Note: the PDK is modified. The flow below ran on IHP SG13G2 with a modified .lib file, in which the cells' delays, pin capacitances and power were randomly rescaled. The results are therefore not those of the original IHP SG13G2. The other PDK files (.lef, .gds, wire RC) are unchanged.

### config.mk
export PLATFORM = ihp-sg13g2
export DESIGN_NAME = game_control_fsm
export DESIGN_NICKNAME = d
export VERILOG_FILES = /design/src/rtl/game_control_fsm.sv
export SDC_FILE = /design/constraint.sdc
export NUM_CORES = 1
export LEC_CHECK = 0
export ABC_CLOCK_PERIOD_IN_PS = 4300
export BUFFER_PORTS_ARGS = -buffer_cell sg13g2_buf_2
export CAP_MARGIN = 20
export CORE_MARGIN = 20
export CORE_UTILIZATION = 60
export DETAILED_ROUTE_END_ITERATION = 7
export LIB_FILES = /design/modified/sg13g2_stdcell_typ_1p20V_25C.lib
export MAX_ROUTING_LAYER = Metal4
export PLACE_DENSITY = 0.81
export SETUP_SLACK_MARGIN = 0.15
export SLEW_MARGIN = 0
export SYNTH_ARGS = -nofsm -noshare
export SYNTH_HDL_FRONTEND = slang
export SYNTH_SLANG_ARGS = --single-unit
### constraint.sdc
create_clock -name FrameClk -period 4.3 [get_ports FrameClk]
set_clock_uncertainty 0.2 [all_clocks]
set_input_delay 0.645 -clock FrameClk [delete_from_list [all_inputs] [get_ports FrameClk]]
set_output_delay 0.645 -clock FrameClk [all_outputs]
set_load 0.01 [all_outputs]
### src/rtl/game_control_fsm.sv
`default_nettype none
// +------------------------------------------------------------------------+
// | game_control_fsm: button conditioning, IDLE/RUN/DEAD game FSM, BCD score |
// | Revision: 1.0                                                            |
// +------------------------------------------------------------------------+
module game_control_fsm #(
  parameter int DEB_FRAMES     = 3,
  parameter int SCORE_DIV      = 6,
  parameter int RESTART_FRAMES = 30
) (
  input  logic        FrameClk,
  input  logic        rst,
  input  logic        btnJump,
  input  logic        btnDuck,
  input  logic        collision,
  output logic [1:0]  gameState,
  output logic        jump,
  output logic        duck,
  output logic [15:0] score,
  output logic [15:0] hiScore
);

  typedef enum logic [1:0] {
    IDLE = 2'b00,
    RUN  = 2'b10,
    DEAD = 2'b01
  } state_t;

  localparam logic [3:0] c_DEB_LAST   = 4'(DEB_FRAMES - 1);
  localparam logic [7:0] c_DIV_LAST   = 8'(SCORE_DIV - 1);
  localparam logic [7:0] c_LOCK_LEN   = 8'(RESTART_FRAMES);

  logic [1:0] w_btnRaw;
  logic [1:0] w_btnDebNext;
  logic [1:0] w_btnDebCur;

  assign w_btnRaw = {btnDuck, btnJump};

  for (genvar i = 0; i < 2; i++) begin : g_btn
    logic       r_sync1;
    logic       r_sync2;
    logic       r_deb;
    logic [3:0] r_cnt;
    logic       w_cntHit;

    // The FSM consumes the value the debouncer is about to take, so a
    // debounced edge and its consequence land on the same frame edge.
    assign w_cntHit        = (r_sync2 != r_deb) && (r_cnt == c_DEB_LAST);
    assign w_btnDebNext[i] = r_deb ^ w_cntHit;
    assign w_btnDebCur[i]  = r_deb;

    always_ff @(posedge FrameClk or posedge rst) begin
      if (rst) begin
        r_sync1 <= 1'b0;
        r_sync2 <= 1'b0;
        r_deb   <= 1'b0;
        r_cnt   <= 4'd0;
      end else begin
        r_sync1 <= w_btnRaw[i];
        r_sync2 <= r_sync1;
        r_deb   <= w_btnDebNext[i];
        if ((r_sync2 == r_deb) || w_cntHit) begin
          r_cnt <= 4'd0;
        end else begin
          r_cnt <= r_cnt + 4'd1;
        end
      end
    end
  end

  logic w_jumpEvt;
  logic w_duckLvl;

  assign w_jumpEvt = w_btnDebNext[0] & ~w_btnDebCur[0];
  assign w_duckLvl = w_btnDebNext[1];

  function automatic logic [15:0] bcdInc(input logic [15:0] v);
    logic [15:0] res;
    logic        carry;
    res   = v;
    carry = 1'b1;
    if (v != 16'h9999) begin
      for (int d = 0; d < 4; d++) begin
        if (carry) begin
          if (v[4*d +: 4] == 4'd9) begin
            res[4*d +: 4] = 4'd0;
          end else begin
            res[4*d +: 4] = v[4*d +: 4] + 4'd1;
            carry         = 1'b0;
          end
        end
      end
    end
    return res;
  endfunction

  state_t      r_state;
  state_t      w_stateNext;
  logic        r_jump;
  logic        w_jumpNext;
  logic        r_duck;
  logic        w_duckNext;
  logic [15:0] r_score;
  logic [15:0] w_scoreNext;
  logic [15:0] r_hiScore;
  logic [15:0] w_hiNext;
  logic [7:0]  r_div;
  logic [7:0]  w_divNext;
  logic [7:0]  r_lock;
  logic [7:0]  w_lockNext;

  always_ff @(posedge FrameClk or posedge rst) begin
    if (rst) begin
      r_state   <= IDLE;
      r_jump    <= 1'b0;
      r_duck    <= 1'b0;
      r_score   <= 16'h0000;
      r_hiScore <= 16'h0000;
      r_div     <= 8'd0;
      r_lock    <= 8'd0;
    end else begin
      r_state   <= w_stateNext;
      r_jump    <= w_jumpNext;
      r_duck    <= w_duckNext;
      r_score   <= w_scoreNext;
      r_hiScore <= w_hiNext;
      r_div     <= w_divNext;
      r_lock    <= w_lockNext;
    end
  end

  always_comb begin
    w_stateNext = r_state;
    w_jumpNext  = 1'b0;
    w_duckNext  = 1'b0;
    w_scoreNext = r_score;
    w_hiNext    = r_hiScore;
    w_divNext   = r_div;
    w_lockNext  = r_lock;
    case (r_state)
      IDLE: begin
        if (w_jumpEvt) begin
          w_stateNext = RUN;
          w_divNext   = 8'd0;
        end
      end
      RUN: begin
        // Collision wins: the same-frame jump and any score tick are dropped.
        if (collision) begin
          w_stateNext = DEAD;
          w_lockNext  = 8'd0;
          if (r_score > r_hiScore) begin
            w_hiNext = r_score;
          end
        end else begin
          w_jumpNext = w_jumpEvt;
          w_duckNext = w_duckLvl & ~w_jumpEvt;
          if (r_div == c_DIV_LAST) begin
            w_divNext   = 8'd0;
            w_scoreNext = bcdInc(r_score);
          end else begin
            w_divNext = r_div + 8'd1;
          end
        end
      end
      DEAD: begin
        if (r_lock != c_LOCK_LEN) begin
          w_lockNext = r_lock + 8'd1;
        end else if (w_jumpEvt) begin
          w_stateNext = RUN;
          w_scoreNext = 16'h0000;
          w_divNext   = 8'd0;
        end
      end
      default: begin
        w_stateNext = IDLE;
      end
    endcase
  end

  assign gameState = r_state;
  assign jump      = r_jump;
  assign duck      = r_duck;
  assign score     = r_score;
  assign hiScore   = r_hiScore;

endmodule
`default_nettype wire
### ihp-sg13g2_excerpts/config.mk
# Some lines of ihp-sg13g2/config.mk
# A value set with ?= is a default, which the design's own settings replace.
export DONT_USE_CELLS += \
sg13g2_lgcp_1 \
sg13g2_sighold \
sg13g2_slgcp_1 \
sg13g2_dfrbp_2
export IO_PLACER_V ?= Metal2
export IO_PLACER_H ?= Metal3
export CORE_MARGIN ?= 17.5
export PLACE_DENSITY ?= 0.65
export MIN_ROUTING_LAYER    ?= Metal2
export MAX_ROUTING_LAYER    ?= Metal5
### ihp-sg13g2_excerpts/tech.lef
# Some lines of ihp-sg13g2/lef/sg13g2_tech.lef
LAYER Metal1
  TYPE ROUTING ;
  DIRECTION HORIZONTAL ;
  PITCH 0.42 ;
  WIDTH 0.16 ;
END Metal1
LAYER Metal2
  TYPE ROUTING ;
  DIRECTION VERTICAL ;
  PITCH 0.48 ;
  WIDTH 0.20 ;
END Metal2
LAYER Metal3
  TYPE ROUTING ;
  DIRECTION HORIZONTAL ;
  PITCH 0.42 ;
  WIDTH 0.20 ;
END Metal3
LAYER Metal4
  TYPE ROUTING ;
  DIRECTION VERTICAL ;
  PITCH 0.48 ;
  WIDTH 0.20 ;
END Metal4
LAYER Metal5
  TYPE ROUTING ;
  DIRECTION HORIZONTAL ;
  PITCH 0.42 ;
  WIDTH 0.20 ;
END Metal5
# Some lines of ihp-sg13g2/lef/sg13g2_stdcell.lef
SITE CoreSite
  CLASS CORE ;
  SIZE 0.48 BY 3.78 ;
END CoreSite
### ihp-sg13g2_excerpts/setRC.tcl
# Some lines of ihp-sg13g2/setRC.tcl
# Resistance in kohm and capacitance in pF, per um of wire. Final timing uses extracted values instead.
set_layer_rc -layer Metal2 -resistance 2.53519E-03 -capacitance 1.69121E-04
set_layer_rc -layer Metal3 -resistance 1.54329E-03 -capacitance 1.82832E-04
set_layer_rc -layer Metal4 -resistance 6.31424E-04 -capacitance 1.66454E-04
set_layer_rc -layer Metal5 -resistance 6.84051E-04 -capacitance 8.57431E-05
set_wire_rc -signal -resistance 2.07259E-03 -capacitance 1.73072E-04
set_wire_rc -clock -resistance 2.48603E-03 -capacitance 1.44812E-04
### ihp-sg13g2_excerpts/modified/cells.lib
/* modified .lib: these are not the original PDK's values */
/* Excerpt of the modified library that the flow read. It holds, for a selection of cell families,
   the type with the most instances after synthesis of run 1. It also covers part of the worst setup
   path after layout of run 1. Delay tables are given for some arcs of that path, cut to the rows
   and columns near its slews and loads. Where several tables fit an arc's edges, the slowest sets
   its delay; tables that set no delay on this path are left out. Further tables are examples, with
   their first few index points only. Other cells, attributes and tables are omitted. */
/* /design/modified/sg13g2_stdcell_typ_1p20V_25C.lib (modified) */
library (sg13g2_stdcell_typ_1p20V_25C) {
  delay_model : table_lookup;
  capacitive_load_unit (1,pf);
  leakage_power_unit : "1pW";
  time_unit : "1ns";
  voltage_unit : "1V";
  nom_voltage : 1.2;
  power_lut_template (POWER_7x7ds1) {
    variable_1 : input_transition_time;
    variable_2 : total_output_net_capacitance;
  }
  lu_table_template (TIMING_DELAY_7x7ds1) {
    variable_1 : input_net_transition;
    variable_2 : total_output_net_capacitance;
  }
  power_lut_template (passive_POWER_7x1ds1) {
    variable_1 : input_transition_time;
  }
  cell (sg13g2_a21oi_1) {
    area : 9.072;
    cell_leakage_power : 82.4234;
    pin (Y) {
      direction : "output";
      function : "!((A1*A2)+B1)";
      timing () {
        related_pin : "A1";
        timing_sense : negative_unate;
        timing_type : combinational;
        cell_rise (TIMING_DELAY_7x7ds1) {
          index_1 ("0.0186, 0.0966");
          index_2 ("0.001, 0.0234, 0.039");
          values ( \
            "0.0469102, 0.178703, 0.268736", \
            "0.0726478, 0.211162, 0.301619" \
          );
        }
      }
    }
    pin (A1) {
      direction : "input";
      capacitance : 0.00280295;
      rise_capacitance : 0.00277691;
      fall_capacitance : 0.00282899;
    }
    pin (A2) {
      direction : "input";
      capacitance : 0.00283603;
      rise_capacitance : 0.00287911;
      fall_capacitance : 0.00279294;
    }
    pin (B1) {
      direction : "input";
      capacitance : 0.00267681;
      rise_capacitance : 0.00274238;
      fall_capacitance : 0.00261124;
    }
  }
  cell (sg13g2_and2_1) {
    area : 9.072;
    cell_leakage_power : 144.491;
    pin (X) {
      direction : "output";
      function : "(A*B)";
    }
    pin (A) {
      direction : "input";
      capacitance : 0.00226288;
      rise_capacitance : 0.00226449;
      fall_capacitance : 0.00226126;
    }
    pin (B) {
      direction : "input";
      capacitance : 0.00225715;
      rise_capacitance : 0.00230465;
      fall_capacitance : 0.00220964;
    }
  }
  cell (sg13g2_and4_1) {
    area : 14.5152;
    pin (X) {
      direction : "output";
      function : "(A*B*C*D)";
      timing () {
        related_pin : "A";
        timing_sense : positive_unate;
        timing_type : combinational;
        cell_rise (TIMING_DELAY_7x7ds1) {
          index_1 ("0.0966, 0.174, 0.3294");
          index_2 ("0.001, 0.0234");
          values ( \
            "0.218667, 0.345668", \
            "0.256006, 0.3844", \
            "0.312378, 0.443834" \
          );
        }
      }
    }
    pin (A) {
      direction : "input";
      capacitance : 0.0021091;
      rise_capacitance : 0.0020972;
      fall_capacitance : 0.00212099;
    }
    pin (B) {
      direction : "input";
      capacitance : 0.00222125;
      rise_capacitance : 0.00225193;
      fall_capacitance : 0.00219057;
    }
    pin (C) {
      direction : "input";
      capacitance : 0.00221716;
      rise_capacitance : 0.00225612;
      fall_capacitance : 0.00217819;
    }
    pin (D) {
      direction : "input";
      capacitance : 0.00222424;
      rise_capacitance : 0.00227161;
      fall_capacitance : 0.00217687;
    }
  }
  cell (sg13g2_buf_1) {
    area : 7.2576;
    pin (X) {
      direction : "output";
      function : "A";
      timing () {
        related_pin : "A";
        timing_sense : positive_unate;
        timing_type : combinational;
        cell_rise (TIMING_DELAY_7x7ds1) {
          index_1 ("0.0966, 0.174");
          index_2 ("0.0234, 0.039, 0.0648");
          values ( \
            "0.213396, 0.275811, 0.378507", \
            "0.244214, 0.30651, 0.409379" \
          );
        }
      }
    }
    pin (A) {
      direction : "input";
      capacitance : 0.002535;
      rise_capacitance : 0.00256786;
      fall_capacitance : 0.00250214;
    }
  }
  cell (sg13g2_buf_8) {
    area : 23.5872;
    cell_leakage_power : 838.155;
    pin (X) {
      direction : "output";
      function : "A";
    }
    pin (A) {
      direction : "input";
      capacitance : 0.00959367;
      rise_capacitance : 0.00975391;
      fall_capacitance : 0.00943345;
    }
  }
  cell (sg13g2_dfrbpq_1) {
    area : 48.9888;
    cell_leakage_power : 352.256;
    pin (Q) {
      direction : "output";
      function : "IQ";
      timing () {
        related_pin : "CLK";
        timing_sense : non_unate;
        timing_type : rising_edge;
        cell_rise (TIMING_DELAY_7x7ds1) {
          index_1 ("0.0186, 0.0966");
          index_2 ("0.0234, 0.039, 0.0648");
          values ( \
            "0.21934, 0.262223, 0.333375", \
            "0.257105, 0.300103, 0.3709" \
          );
        }
      }
    }
    pin (CLK) {
      direction : "input";
      capacitance : 0.00235423;
      rise_capacitance : 0.00252395;
      fall_capacitance : 0.00215622;
      internal_power () {
        rise_power (passive_POWER_7x1ds1) {
          index_1 ("0.0186, 0.0966, 0.174");
          values ( \
            "0.00950025, 0.00916803, 0.00919073" \
          );
        }
      }
    }
    pin (D) {
      direction : "input";
      capacitance : 0.00120668;
      rise_capacitance : 0.0011981;
      fall_capacitance : 0.00121526;
    }
    pin (RESET_B) {
      direction : "input";
      capacitance : 0.00432366;
      rise_capacitance : 0.0043321;
      fall_capacitance : 0.00431662;
    }
    ff (IQ,IQN) {
      clear : "RESET_B'";
      clocked_on : "CLK";
      next_state : "D";
    }
  }
  cell (sg13g2_inv_1) {
    area : 5.4432;
    cell_leakage_power : 65.5233;
    pin (Y) {
      direction : "output";
      function : "!(A)";
      timing () {
        related_pin : "A";
        timing_sense : negative_unate;
        timing_type : combinational;
        cell_rise (TIMING_DELAY_7x7ds1) {
          index_1 ("0.0186, 0.0966");
          index_2 ("0.001, 0.0234");
          values ( \
            "0.0242663, 0.100178", \
            "0.0470034, 0.150307" \
          );
        }
      }
    }
    pin (A) {
      direction : "input";
      capacitance : 0.00329757;
      rise_capacitance : 0.00335708;
      fall_capacitance : 0.00323807;
    }
  }
  cell (sg13g2_mux2_1) {
    area : 18.144;
    cell_leakage_power : 280.826;
    pin (X) {
      direction : "output";
      function : "(!S*A0)+(S*A1)";
      timing () {
        related_pin : "S";
        timing_sense : negative_unate;
        timing_type : combinational;
        when : "(A0 * !A1)";
        cell_fall (TIMING_DELAY_7x7ds1) {
          index_1 ("0.174, 0.3294");
          index_2 ("0.001, 0.0234");
          values ( \
            "0.253178, 0.33949", \
            "0.293154, 0.37959" \
          );
        }
      }
      internal_power () {
        related_pin : "S";
        rise_power (POWER_7x7ds1) {
          index_1 ("0.0186, 0.0966, 0.174");
          index_2 ("0.001, 0.0234");
          values ( \
            "0.0114367, 0.0119163", \
            "0.0113216, 0.0117769", \
            "0.0112823, 0.0116484" \
          );
        }
      }
    }
    pin (A0) {
      direction : "input";
      capacitance : 0.00325324;
      rise_capacitance : 0.00330292;
      fall_capacitance : 0.00320355;
    }
    pin (A1) {
      direction : "input";
      capacitance : 0.00337499;
      rise_capacitance : 0.00342447;
      fall_capacitance : 0.00332551;
    }
    pin (S) {
      direction : "input";
      capacitance : 0.00590886;
      rise_capacitance : 0.00596301;
      fall_capacitance : 0.00585472;
    }
  }
  cell (sg13g2_nand2_1) {
    area : 7.2576;
    cell_leakage_power : 91.8075;
    pin (Y) {
      direction : "output";
      function : "!(A*B)";
    }
    pin (A) {
      direction : "input";
      capacitance : 0.00271277;
      rise_capacitance : 0.00275198;
      fall_capacitance : 0.00267357;
    }
    pin (B) {
      direction : "input";
      capacitance : 0.00279943;
      rise_capacitance : 0.00291027;
      fall_capacitance : 0.00268859;
    }
  }
  cell (sg13g2_nand3_1) {
    area : 9.072;
    pin (Y) {
      direction : "output";
      function : "!(A*B*C)";
      timing () {
        related_pin : "B";
        timing_sense : negative_unate;
        timing_type : combinational;
        cell_rise (TIMING_DELAY_7x7ds1) {
          index_1 ("0.0966, 0.174, 0.3294");
          index_2 ("0.0234, 0.039");
          values ( \
            "0.13233, 0.175492", \
            "0.166263, 0.213948", \
            "0.219536, 0.27883" \
          );
        }
      }
    }
    pin (A) {
      direction : "input";
      capacitance : 0.00270698;
      rise_capacitance : 0.0027408;
      fall_capacitance : 0.00267317;
    }
    pin (B) {
      direction : "input";
      capacitance : 0.00282892;
      rise_capacitance : 0.00292802;
      fall_capacitance : 0.00272983;
    }
    pin (C) {
      direction : "input";
      capacitance : 0.00280042;
      rise_capacitance : 0.00291423;
      fall_capacitance : 0.0026866;
    }
  }
  cell (sg13g2_nor2_1) {
    area : 7.2576;
    cell_leakage_power : 127.702;
    pin (Y) {
      direction : "output";
      function : "!(A+B)";
    }
    pin (A) {
      direction : "input";
      capacitance : 0.00331434;
      rise_capacitance : 0.00328328;
      fall_capacitance : 0.00334541;
    }
    pin (B) {
      direction : "input";
      capacitance : 0.00318178;
      rise_capacitance : 0.00326212;
      fall_capacitance : 0.00310142;
    }
  }
  cell (sg13g2_nor4_2) {
    area : 21.7728;
    pin (Y) {
      direction : "output";
      function : "!(A+B+C+D)";
      timing () {
        related_pin : "A";
        timing_sense : negative_unate;
        timing_type : combinational;
        cell_rise (TIMING_DELAY_7x7ds1) {
          index_1 ("0.0186, 0.0966, 0.174");
          index_2 ("0.001, 0.0468, 0.078");
          values ( \
            "0.128997, 0.447892, 0.661773", \
            "0.158526, 0.478059, 0.692708", \
            "0.177844, 0.500719, 0.715611" \
          );
        }
      }
    }
    pin (A) {
      direction : "input";
      capacitance : 0.00627718;
      rise_capacitance : 0.00620466;
      fall_capacitance : 0.00634969;
    }
    pin (B) {
      direction : "input";
      capacitance : 0.0062317;
      rise_capacitance : 0.00621279;
      fall_capacitance : 0.00625061;
    }
    pin (C) {
      direction : "input";
      capacitance : 0.00618255;
      rise_capacitance : 0.00621316;
      fall_capacitance : 0.00615193;
    }
    pin (D) {
      direction : "input";
      capacitance : 0.00603203;
      rise_capacitance : 0.00623336;
      fall_capacitance : 0.00583069;
    }
  }
  cell (sg13g2_o21ai_1) {
    area : 9.072;
    cell_leakage_power : 119.042;
    pin (Y) {
      direction : "output";
      function : "!((A1+A2)*B1)";
      timing () {
        related_pin : "A2";
        timing_sense : negative_unate;
        timing_type : combinational;
        cell_fall (TIMING_DELAY_7x7ds1) {
          index_1 ("0.0186, 0.0966, 0.174");
          index_2 ("0.001, 0.0234, 0.039");
          values ( \
            "0.0467937, 0.159071, 0.235453", \
            "0.0744531, 0.200802, 0.278171", \
            "0.0895728, 0.235206, 0.316242" \
          );
        }
      }
      internal_power () {
        related_pin : "B1";
        rise_power (POWER_7x7ds1) {
          index_1 ("0.0186, 0.0966, 0.174");
          index_2 ("0.001, 0.0234, 0.039");
          values ( \
            "0.00124282, 0.0016197, 0.00161411", \
            "0.00113027, 0.00144649, 0.00147509", \
            "0.00123908, 0.00134034, 0.0014404" \
          );
        }
      }
    }
    pin (A1) {
      direction : "input";
      capacitance : 0.00384357;
      rise_capacitance : 0.00394917;
      fall_capacitance : 0.00373797;
    }
    pin (A2) {
      direction : "input";
      capacitance : 0.00380828;
      rise_capacitance : 0.0040214;
      fall_capacitance : 0.00359517;
    }
    pin (B1) {
      direction : "input";
      capacitance : 0.00365898;
      rise_capacitance : 0.00376157;
      fall_capacitance : 0.00355639;
    }
  }
  cell (sg13g2_or2_1) {
    area : 9.072;
    cell_leakage_power : 109.15;
    pin (X) {
      direction : "output";
      function : "(A+B)";
      timing () {
        related_pin : "A";
        timing_sense : positive_unate;
        timing_type : combinational;
        cell_rise (TIMING_DELAY_7x7ds1) {
          index_1 ("0.0186, 0.0966");
          index_2 ("0.001, 0.0234, 0.039");
          values ( \
            "0.049039, 0.106437, 0.144223", \
            "0.0813714, 0.139224, 0.177057" \
          );
        }
      }
    }
    pin (A) {
      direction : "input";
      capacitance : 0.00207375;
      rise_capacitance : 0.00206581;
      fall_capacitance : 0.00208168;
    }
    pin (B) {
      direction : "input";
      capacitance : 0.00192958;
      rise_capacitance : 0.00197313;
      fall_capacitance : 0.00188603;
    }
  }
  cell (sg13g2_xnor2_1) {
    area : 14.5152;
    cell_leakage_power : 253.197;
    pin (Y) {
      direction : "output";
      function : "!(A^B)";
      timing () {
        related_pin : "A";
        timing_sense : non_unate;
        timing_type : combinational;
        cell_rise (TIMING_DELAY_7x7ds1) {
          index_1 ("0.0186, 0.0966, 0.174");
          index_2 ("0.001, 0.0234");
          values ( \
            "0.0625555, 0.214377", \
            "0.0942285, 0.25137", \
            "0.113904, 0.283322" \
          );
        }
      }
    }
    pin (A) {
      direction : "input";
      capacitance : 0.00584666;
      rise_capacitance : 0.00588118;
      fall_capacitance : 0.00581214;
    }
    pin (B) {
      direction : "input";
      capacitance : 0.00529184;
      rise_capacitance : 0.00531399;
      fall_capacitance : 0.00526969;
    }
  }
}
The following results are with the modified .lib, not the original.
* Use of the excerpt's cells after synthesis of run 1 *
instances and area
  library cell                   count  total area (um^2)
  dfrbpq_1                       66     3233.3
  o21ai_1                        46     417.3
  nor2_1                         32     232.2
  nand2_1                        24     174.2
  mux2_1                         21     381.0
  inv_1                          21     114.3
  xnor2_1                        20     290.3
  nand3_1                        17     154.2
  a21oi_1                        16     145.2
  buf_8                          8      188.7
  and2_1                         7      63.5
  buf_1                          4      29.0
  or2_1                          3      27.2
  and4_1                         2      29.0
  nor4_2                         1      21.8
  types not in the excerpt (18)  85     945.2
  all cells                      373    6446.4

* Slew, load and delay along the final worst setup path of run 1 *
Extracted parasitics: loads include the wires, and delays are computed at the effective capacitance, not at the whole load.

launch
  kind = reg2reg
  clock arrival at the launching flip-flop = 0.5152 ns

arc by arc
  library cell  pins    edges       input wire delay (ns)  input transition (ns)  fanout  output load (pF)  arc delay (ns)
  dfrbpq_1      CLK->Q  rise->rise  0.0000                 0.0525                 5       0.0237            0.2363
  buf_1         A->X    rise->rise  0.0002                 0.1011                 8       0.0346            0.2600
  nand2b_2      B->Y    rise->fall  0.0003                 0.2100                 3       0.0156            0.1101
  nor4_2        A->Y    fall->rise  0.0001                 0.0835                 3       0.0160            0.2581
  and4_1        A->X    rise->rise  0.0004                 0.2220                 1       0.0071            0.3088
  o21ai_1       A2->Y   rise->fall  0.0001                 0.0864                 6       0.0273            0.2144
  nand3_1       B->Y    fall->rise  0.0001                 0.2180                 7       0.0345            0.2173
  mux2_1        S->X    rise->fall  0.0004                 0.1764                 1       0.0021            0.2579

end of the path
  arrival time = 2.3797 ns
  required time = 4.5059 ns
  setup slack = 2.1262 ns

The following results are with the modified .lib, not the original.
==> out/qor.yml, run 1 <==
outcome:
  outcome: "finished with violations"
  violations: "negative hold slack, max-fanout violations"
route:
  viasPerCell: 6.23
  dr.pass1.iters: 5
  dr_wl_metal4_um: 607
  antenna_left: 0
  routed_wl_um: 10500
  metal3RoutedLength_um: 4360
  wl_metal2_um: 5500
  routed-via-count: 2858
  drcViolationCount: 0
  drtIter0Drc: 218
  avgRoutedWirePerCell_um: 22.8
clocking:
  cts_htree_levels: 4
  cts.sinks: 66
  clk_latency_ps: 520
  max-clock-path-buffers: 2
  path_clk_slew_ps: 50
  cts_tree: "built"
  cts_made_buffers: 17
  cts_setup_buffers: 0
  root_buffer: "buf_4"
worst_setup_path:
  crit_path_start: "score[0]$_DFFE_PP0P_"
  crit_fanout: 8
  critPathArrivalTime_ps: 2380
  cp-start-kind: "register"
  ff2ff_path_depth: 7
  setup.worst_path.end: "score[8]$_DFFE_PP0P_"
  crit_required_ps: 4510
  critPathKind: "reg2reg"
  r2r_end: "score[8]$_DFFE_PP0P_"
  worstReg2RegStart: "score[0]$_DFFE_PP0P_"
  crit_path_end_kind: "register"
  r2r_setup_slack_ps: 2130
floorplan:
  io_pins: 41
  dieArea_um2: 20600
  core_area_um2: 10100
  initial_core_util: 0.636
  rows: 26
  taps: 0
  fp.dieW_um: 144
  die_y_um: 144
synthesis:
  yosysTopAreaCellShare: 0.502
  synthTopCellsByArea: "dfrbpq_1 50%, o21ai_1 6.5%, mux2_1 5.9%"
  ys_seq_elements: 66
  syn-cell-area_um2: 6450
  yosysWarnings: 1
  synth_area_per_cell_um2: 17.3
  yosysTopAreaCell: "dfrbpq_1"
  synth_seq_area_share: 0.502
  synth_nets: 378
  syn-instance-count: 373
  synth_cell_types: 33
power_and_ir_drop:
  peakVddDrop_mv: 1.82
  power_w: 0.00156
  power_density_nw_per_um2: 214
  p_leak_nw: 274
global_routing:
  overflow: 0
  antenna_found_initial: 0
  grt_max_degree: 17
  grt_pass1_vias: 2677
  grt_first_pass_wirelength_um: 16700
  grt_use_total: 0.101
sta:
  rsz0062_at_grt: "no"
  tightestPinTransition_ps: 364
  slew_headroom: 0.855
  finalSetupViolCount: 0
  max_freq_ghz: 0.460
  period_share: 0.506
  hold_viol: 1
  tns_ps: 0
  fanout_violations: 1
  whs_ps: -1.74
  period_needed_ps: 2170
  timing.final.max_slew_violations: 0
layout:
  fin_cells: 459
  syn_to_final_growth_pct: 13.1
  nNetsFinal: 452
  fillers: 450
  diodes: 0
  drive_gt1_frac: 0.139
job:
  cap_violations: 0
place:
  dpl.hpwl_um: 7860
  numPortBuffers: 40
  dpl.cell_count: 425
  place.gp.congestion: 0.585
hold_path:
  hold_path.class: "reg2reg"
logic make-up (layout without fill, tap and decap cells):
| logic type | Yosys count | count (layout) | synth area share |
|---|---|---|---|
| AO/OA/AOI/OAI | 74 | 74 | 0.111 |
| multiplexers | 22 | 22 | 0.0622 |
| XOR/XNOR | 29 | 29 | 0.0653 |
| flip-flops | 66 | 66 | 0.502 |
| AND/OR/NAND/NOR | 147 | 147 | 0.203 |
| buffers and inverters | 35 | 121 | 0.0560 |
flip-flops by register name (all words and copies together) (netlist names), 2 cells and up:
signal / flops
g_btn.r_sync1: 2
r_div: 8
r_lock: 8
gameState: 2
g_btn.r_deb: 2
g_btn.r_sync2: 2
score: 16
hiScore: 16
g_btn.r_cnt: 8
area by class of cell:
| class | instances | area [um^2] | share of cell area |
|---|---|---|---|
| repair buffers | 69 | 601 | 0.0823 |
| flip-flops and latches | 66 | 3230 | 0.443 |
| multi-input cells | 272 | 2850 | 0.391 |
| clock buffers | 31 | 494 | 0.0677 |
| inverters | 21 | 114 | 0.0157 |
metal layers:
| metal | vias to the layer above | GRT usage | share of wire |
|---|---|---|---|
| Metal2 | 1237 | 0.189 | 0.53 |
| Metal5 | - | - | 0 |
| Metal3 | 122 | 0.110 | 0.42 |
| Metal1 | 1499 | - | - |
| Metal4 | 0 | 0.00114 | 0.058 |
what timing repair did:
item,4_1_cts,5_1_grt
resized for setup,0,0
hold buffers,1,2
setup endpoints to repair,0,0
endpoints found under the hold margin,1,2
power by group:
part / switching (W) / total [W] / internal (W)
logic: 0.0000636 / 0.000127 / 0.0000633
registers: 0.0000436 / 0.000835 / 0.000791
clock network: 0.000170 / 0.000599 / 0.000429
total: 0.000277 / 0.00156 / 0.00128
worst min path at each step:
stage / start / end / slack (ps) / cells after the start
after CTS: g_btn[0].r_sync1$_DFF_PP0_ / g_btn[0].r_sync2$_DFF_PP0_ / 2 / 0
after detailed placement: g_btn[1].r_sync1$_DFF_PP0_ / g_btn[1].r_sync2$_DFF_PP0_ / -20 / 0
final: g_btn[0].r_sync1$_DFF_PP0_ / g_btn[0].r_sync2$_DFF_PP0_ / -2 / 0
after floorplan: g_btn[0].r_sync1$_DFF_PP0_ / g_btn[0].r_sync2$_DFF_PP0_ / -20 / 0
after global routing: g_btn[0].r_sync1$_DFF_PP0_ / g_btn[0].r_sync2$_DFF_PP0_ / 9 / 0
after global placement: g_btn[1].r_sync1$_DFF_PP0_ / g_btn[1].r_sync2$_DFF_PP0_ / -20 / 0
critical path, stage by stage (launching register included):
cell	delay, ps
dfrbpq_1	240
buf_1	260
nand2b_2	110
nor4_2	260
and4_1	310
o21ai_1	210
nand3_1	220
mux2_1	260
synth_stat cells:
library cell and n:
xnor2_1 20, and2_1 7, nor2_1 32, buf_1 4
nand2b_1 14, dfrbpq_1 66, nor2b_2 1, a21oi_2 1
a22oi_1 3, a21oi_1 16, nand3b_1 1, nor2b_1 14
a21o_1 4, nor3_1 9, or3_1 2, buf_4 2
buf_8 8, nor4_1 4, nor4_2 1, nand2b_2 1
nand4_1 12, o21ai_1 46, nand3_1 17, or2_1 3
nand2_2 2, mux2_2 1, nand2_1 24, mux2_1 21
and4_1 2, and3_1 1, inv_1 21, xor2_1 9
a221oi_1 4
placed cells by master, fill, tap and decap left out, drive strengths merged, types with 4 or more instances in the layout:
cell,Yosys,final
xor2,9,9
o21ai,46,46
inv,21,21
nor3,9,9
dfrbpq,66,66
nor2,32,32
nand2b,15,15
xnor2,20,20
a21o,4,4
and2,7,7
nor2b,15,15
buf,14,97
a21oi,17,17
nor4,5,5
nand4,12,12
nand3,17,17
nand2,26,26
mux2,22,22
a221oi,4,4
stage by stage:
step | cell area [um^2] | hold slack (ps) | worst slack (ps) | util
finish | 7290 | -1.74 | 2130 | 0.719
global placement | 6750 | -17.4 | 2070 | 0.666
CTS | 7260 | 1.55 | 2150 | 0.716
floorplan | 6450 | -19.0 | 2090 | -
global route | 7290 | 8.62 | 2020 | 0.719
detailed placement | 6750 | -18.4 | 2040 | 0.666
No activity file was read; power rests on OpenSTA's default activity.
==> run 2: changes to the inputs <==
--- a/config.mk
+++ b/config.mk
@@ -5,15 +5,16 @@
 export SDC_FILE = /design/constraint.sdc
 export NUM_CORES = 1
 export LEC_CHECK = 0
-export ABC_CLOCK_PERIOD_IN_PS = 4300
+export ABC_AREA = 1
+export ABC_CLOCK_PERIOD_IN_PS = 2280
 export BUFFER_PORTS_ARGS = -buffer_cell sg13g2_buf_2
 export CAP_MARGIN = 20
 export CORE_MARGIN = 20
-export CORE_UTILIZATION = 60
+export CORE_UTILIZATION = 59
 export DETAILED_ROUTE_END_ITERATION = 7
 export LIB_FILES = /design/modified/sg13g2_stdcell_typ_1p20V_25C.lib
 export MAX_ROUTING_LAYER = Metal4
-export PLACE_DENSITY = 0.81
+export PLACE_DENSITY = 0.8
 export SETUP_SLACK_MARGIN = 0.15
 export SLEW_MARGIN = 0
 export SYNTH_ARGS = -nofsm -noshare
==> constraint.sdc (replaced) <==
create_clock -name FrameClk -period 2.28 [get_ports FrameClk]
set_clock_uncertainty 0.2 [all_clocks]
set_input_delay 0.342 -clock FrameClk [delete_from_list [all_inputs] [get_ports FrameClk]]
set_output_delay 0.342 -clock FrameClk [all_outputs]
set_load 0.01 [all_outputs]
The following results are with the modified .lib, not the original.
==> run 2 against run 1 <==
Net effect:
- the flow finishes with violations (max-fanout violations)
- synthesized cell count is 32% higher
- first-iteration DRC count is 7.8% higher
- critical path depth is 4 higher
- critical path type unchanged
- highest routed layer unchanged
==> out/qor.yml, run 2 <==
outcome:
  outcome: "finished with violations"  # unchanged
  violations: "max-fanout violations"  # was negative hold slack, max-fanout violations
power_and_ir_drop:
  power_density_nw_per_um2: 455  # was 214 nW/um^2
  p_leak_nw: 332  # was 274 nW
  peakVddDrop_mv: 5.12  # was 1.82 mV
route:
  routed-via-count: 3356  # was 2858
  drcViolationCount: 0  # unchanged
  dr.pass1.iters: 4  # was 5
  viasPerCell: 5.75  # was 6.23
  routed_wl_um: 12400  # was 10500 um
  avgRoutedWirePerCell_um: 21.3  # was 22.8 um
  drtIter0Drc: 235  # was 218
  antenna_left: 0  # unchanged
layout:
  mostFrequentLayoutCells: "119 x nand2_1, 66 x dfrbpq_1, 56 x inv_1, 43 x buf_1, 42 x nand3_1"  # was 66 x dfrbpq_1, 46 x o21ai_1, 40 x buf_1, 40 x buf_2, 32 x nor2_1
  diodes: 0  # unchanged
  stdcell_area_um2: 7830  # was 7290 um^2
  syn_to_final_growth_pct: 12.5  # was 13.1%
  fillers: 576  # was 450
  mostFrequentLayoutCell: "nand2_1"  # was dfrbpq_1
  regArea_um2: 3230  # unchanged
  multiInputGateArea_um2: 3040  # was 2850 um^2
  nNetsFinal: 577  # was 452
  drive_gt1_frac: 0.187  # was 0.139
sta:
  timing.final.max_slew_violations: 0  # unchanged
  period_needed_ps: 1770  # was 2170 ps
  period_share: 0.776  # was 0.506
  finalSetupViolCount: 0  # unchanged
  rsz0062_at_grt: "no"  # unchanged
  fanout_violations: 1  # unchanged
  whs_ps: 98.7  # was -1.74 ps
  tns_ps: 0  # unchanged
  max_freq_ghz: 0.565  # was 0.460 GHz
  slew_headroom: 0.858  # was 0.855
  tightestPinTransition_ps: 356  # was 364 ps
  hold_viol: 0  # was 1
  setup_slack_ps: 511  # was 2130 ps
worst_setup_path:
  cp-start-kind: "register"  # unchanged
  critPathKind: "reg2reg"  # unchanged
  crit_required_ps: 2510  # was 4510 ps
  worstReg2RegStart: "score[7]$_DFFE_PP0P_"  # was score[0]$_DFFE_PP0P_
  r2r_end: "hiScore[10]$_DFFE_PP0P_"  # was score[8]$_DFFE_PP0P_
  crit_path_end_kind: "register"  # unchanged
  critPathArrivalTime_ps: 2000  # was 2380 ps
  r2r_setup_slack_ps: 510  # was 2130 ps
  ff2ff_path_depth: 11  # was 7
  crit_fanout: 7  # was 8
synthesis:
  synth_seq_area_share: 0.464  # was 0.502
  post-synth-top-count-cell: "nand2_1"  # was dfrbpq_1
  synthTopCellsByArea: "dfrbpq_1 46%, nand2_1 12%, nand3_1 5.5%"  # was dfrbpq_1 50%, o21ai_1 6.5%, mux2_1 5.9%
  synthFlopType: "dfrbpq_1"  # unchanged
  syn-instance-count: 493  # was 373
  synth_area_per_cell_um2: 14.1  # was 17.3 um^2
  ys_seq_elements: 66  # unchanged
  syn-cell-area_um2: 6970  # was 6450 um^2
  synth_cell_types: 31  # was 33
  yosysWarnings: 1  # unchanged
  synth_nets: 498  # was 378
  yosysTopAreaCellShare: 0.464  # was 0.502
  yosysTopAreaCell: "dfrbpq_1"  # unchanged
  ys_top_cells_by_count: "119 x nand2_1, 66 x dfrbpq_1, 56 x inv_1, 42 x nand3_1, 32 x nor2_1"  # was 66 x dfrbpq_1, 46 x o21ai_1, 32 x nor2_1, 24 x nand2_1
global_routing:
  grt_max_degree: 17  # unchanged
  metal4_usage: 0.00276  # was 0.00114
  overflow: 0  # unchanged
  grt_pass1_vias: 3330  # was 2677
  grt_busiest_layer: "Metal2"  # unchanged
  use_metal2: 0.210  # was 0.189
  antenna_found_initial: 0  # unchanged
  grt_first_pass_wirelength_um: 20100  # was 16700 um
  grt_use_total: 0.113  # was 0.101
  use_metal3: 0.122  # was 0.110
clocking:
  path_clk_slew_ps: 50  # about the same
  cts_setup_buffers: 0  # unchanged
  cts_tree: "built"  # unchanged
  root_buffer: "buf_4"  # unchanged
  clk_latency_ps: 540  # was 520 ps
  cts.sinks: 66  # unchanged
  cts_htree_levels: 4  # unchanged
  cts_made_buffers: 17  # unchanged
  max-clock-path-buffers: 2  # unchanged
hold_path:
  whs_endpoint: "r_div[3]$_DFFE_PP0P_"  # was g_btn[0].r_sync2$_DFF_PP0_
  min_from: "r_div[3]$_DFFE_PP0P_"  # was g_btn[0].r_sync1$_DFF_PP0_
  hold_path.class: "reg2reg"  # unchanged
  whs_path_depth: 2  # was 0
floorplan:
  io_pins: 41  # unchanged
  rows: 28  # was 26
  initial_core_util: 0.607  # was 0.636
  fp.dieW_um: 149  # was 144 um
  dieArea_um2: 22100  # was 20600 um^2
  taps: 0  # unchanged
  die_y_um: 149  # was 144 um
  core_area_um2: 11500  # was 10100 um^2
place:
  numPortBuffers: 40  # unchanged
  place.gp.congestion: 0.589  # was 0.585
  place_area_um2: 7240  # was 6750 um^2
  dp_slack_ps: 536  # was 2040 ps
  dpl.hpwl_um: 9440  # was 7860 um
job:
  cap_violations: 0  # unchanged
-- run 2: worst max-delay path, cell delays in order, from the launching register on --
cell and delay [ps]:
dfrbpq_1 260, inv_1 90, nand2_1 70, nand3_1 90
nor2_1 100, nand2_1 60, nor2_1 110, a21oi_2 130
nand2_2 110, buf_1 310, nand2_1 90, nand2_1 40
-- run 2: area by class of cell --
| cell class | count | share of cell area |
|---|---|---|
| clock buffer | 31 | 0.0630 |
| inverter | 65 | 0.0491 |
| timing repair buffer | 76 | 0.0869 |
| sequential | 66 | 0.413 |
| multi-input combinational | 346 | 0.388 |
-- run 2: logic make-up (layout without fill, tap and decap cells) --
logic type / after synthesis / count (layout) / synth area share
and+or+nand+nor: 291 / 291 / 0.357
AOI/OAI and AO/OA: 49 / 49 / 0.0672
DFF: 66 / 66 / 0.464
xor gates and xnor gates: 6 / 6 / 0.0125
buffers and inverters: 81 / 172 / 0.0992
-- run 2: how the worst max path moves through the flow --
stage,cells after the start,end,startpoint,slack (ps)
floorplan,1,duck$_DFF_PP0_,rst,370
global placement,7,score[2]$_DFFE_PP0P_,collision,550
detailed placement,7,score[0]$_DFFE_PP0P_,collision,540
CTS,8,score[0]$_DFFE_PP0P_,score[6]$_DFFE_PP0P_,520
global route,11,hiScore[10]$_DFFE_PP0P_,score[7]$_DFFE_PP0P_,370
finish,11,hiScore[10]$_DFFE_PP0P_,score[7]$_DFFE_PP0P_,510
-- run 2: what timing repair did --
item | 4_1_cts | 5_1_grt
hold buffers | 6 | 0
resized for setup | 0 | 0
endpoints found under the hold margin | 15 | 0
-- run 2: metrics by stage --
step	util	total power [W]	instances
after detailed placement	0.631	0.00241	547
final	0.682	0.00356	584
after global placement	0.631	0.00238	547
after CTS	0.682	0.00357	584
after global routing	0.682	0.00374	584
after floorplan	-	0.00235	493
-- run 2: per-layer routing --
metal	wire (um)	vias up	share of wire
Metal1	-	1788	-
Metal2	6710	1497	0.54
Metal3	5360	71	0.43
Metal4	358	0	0.029
Metal5	0	-	0
-- run 2: power by group --
group | total, W | internal (W) | switching, W
Sequential | 0.00169 | 0.00157 | 0.000127
Combinational | 0.000713 | 0.000265 | 0.000448
Clock | 0.00115 | 0.000812 | 0.000341
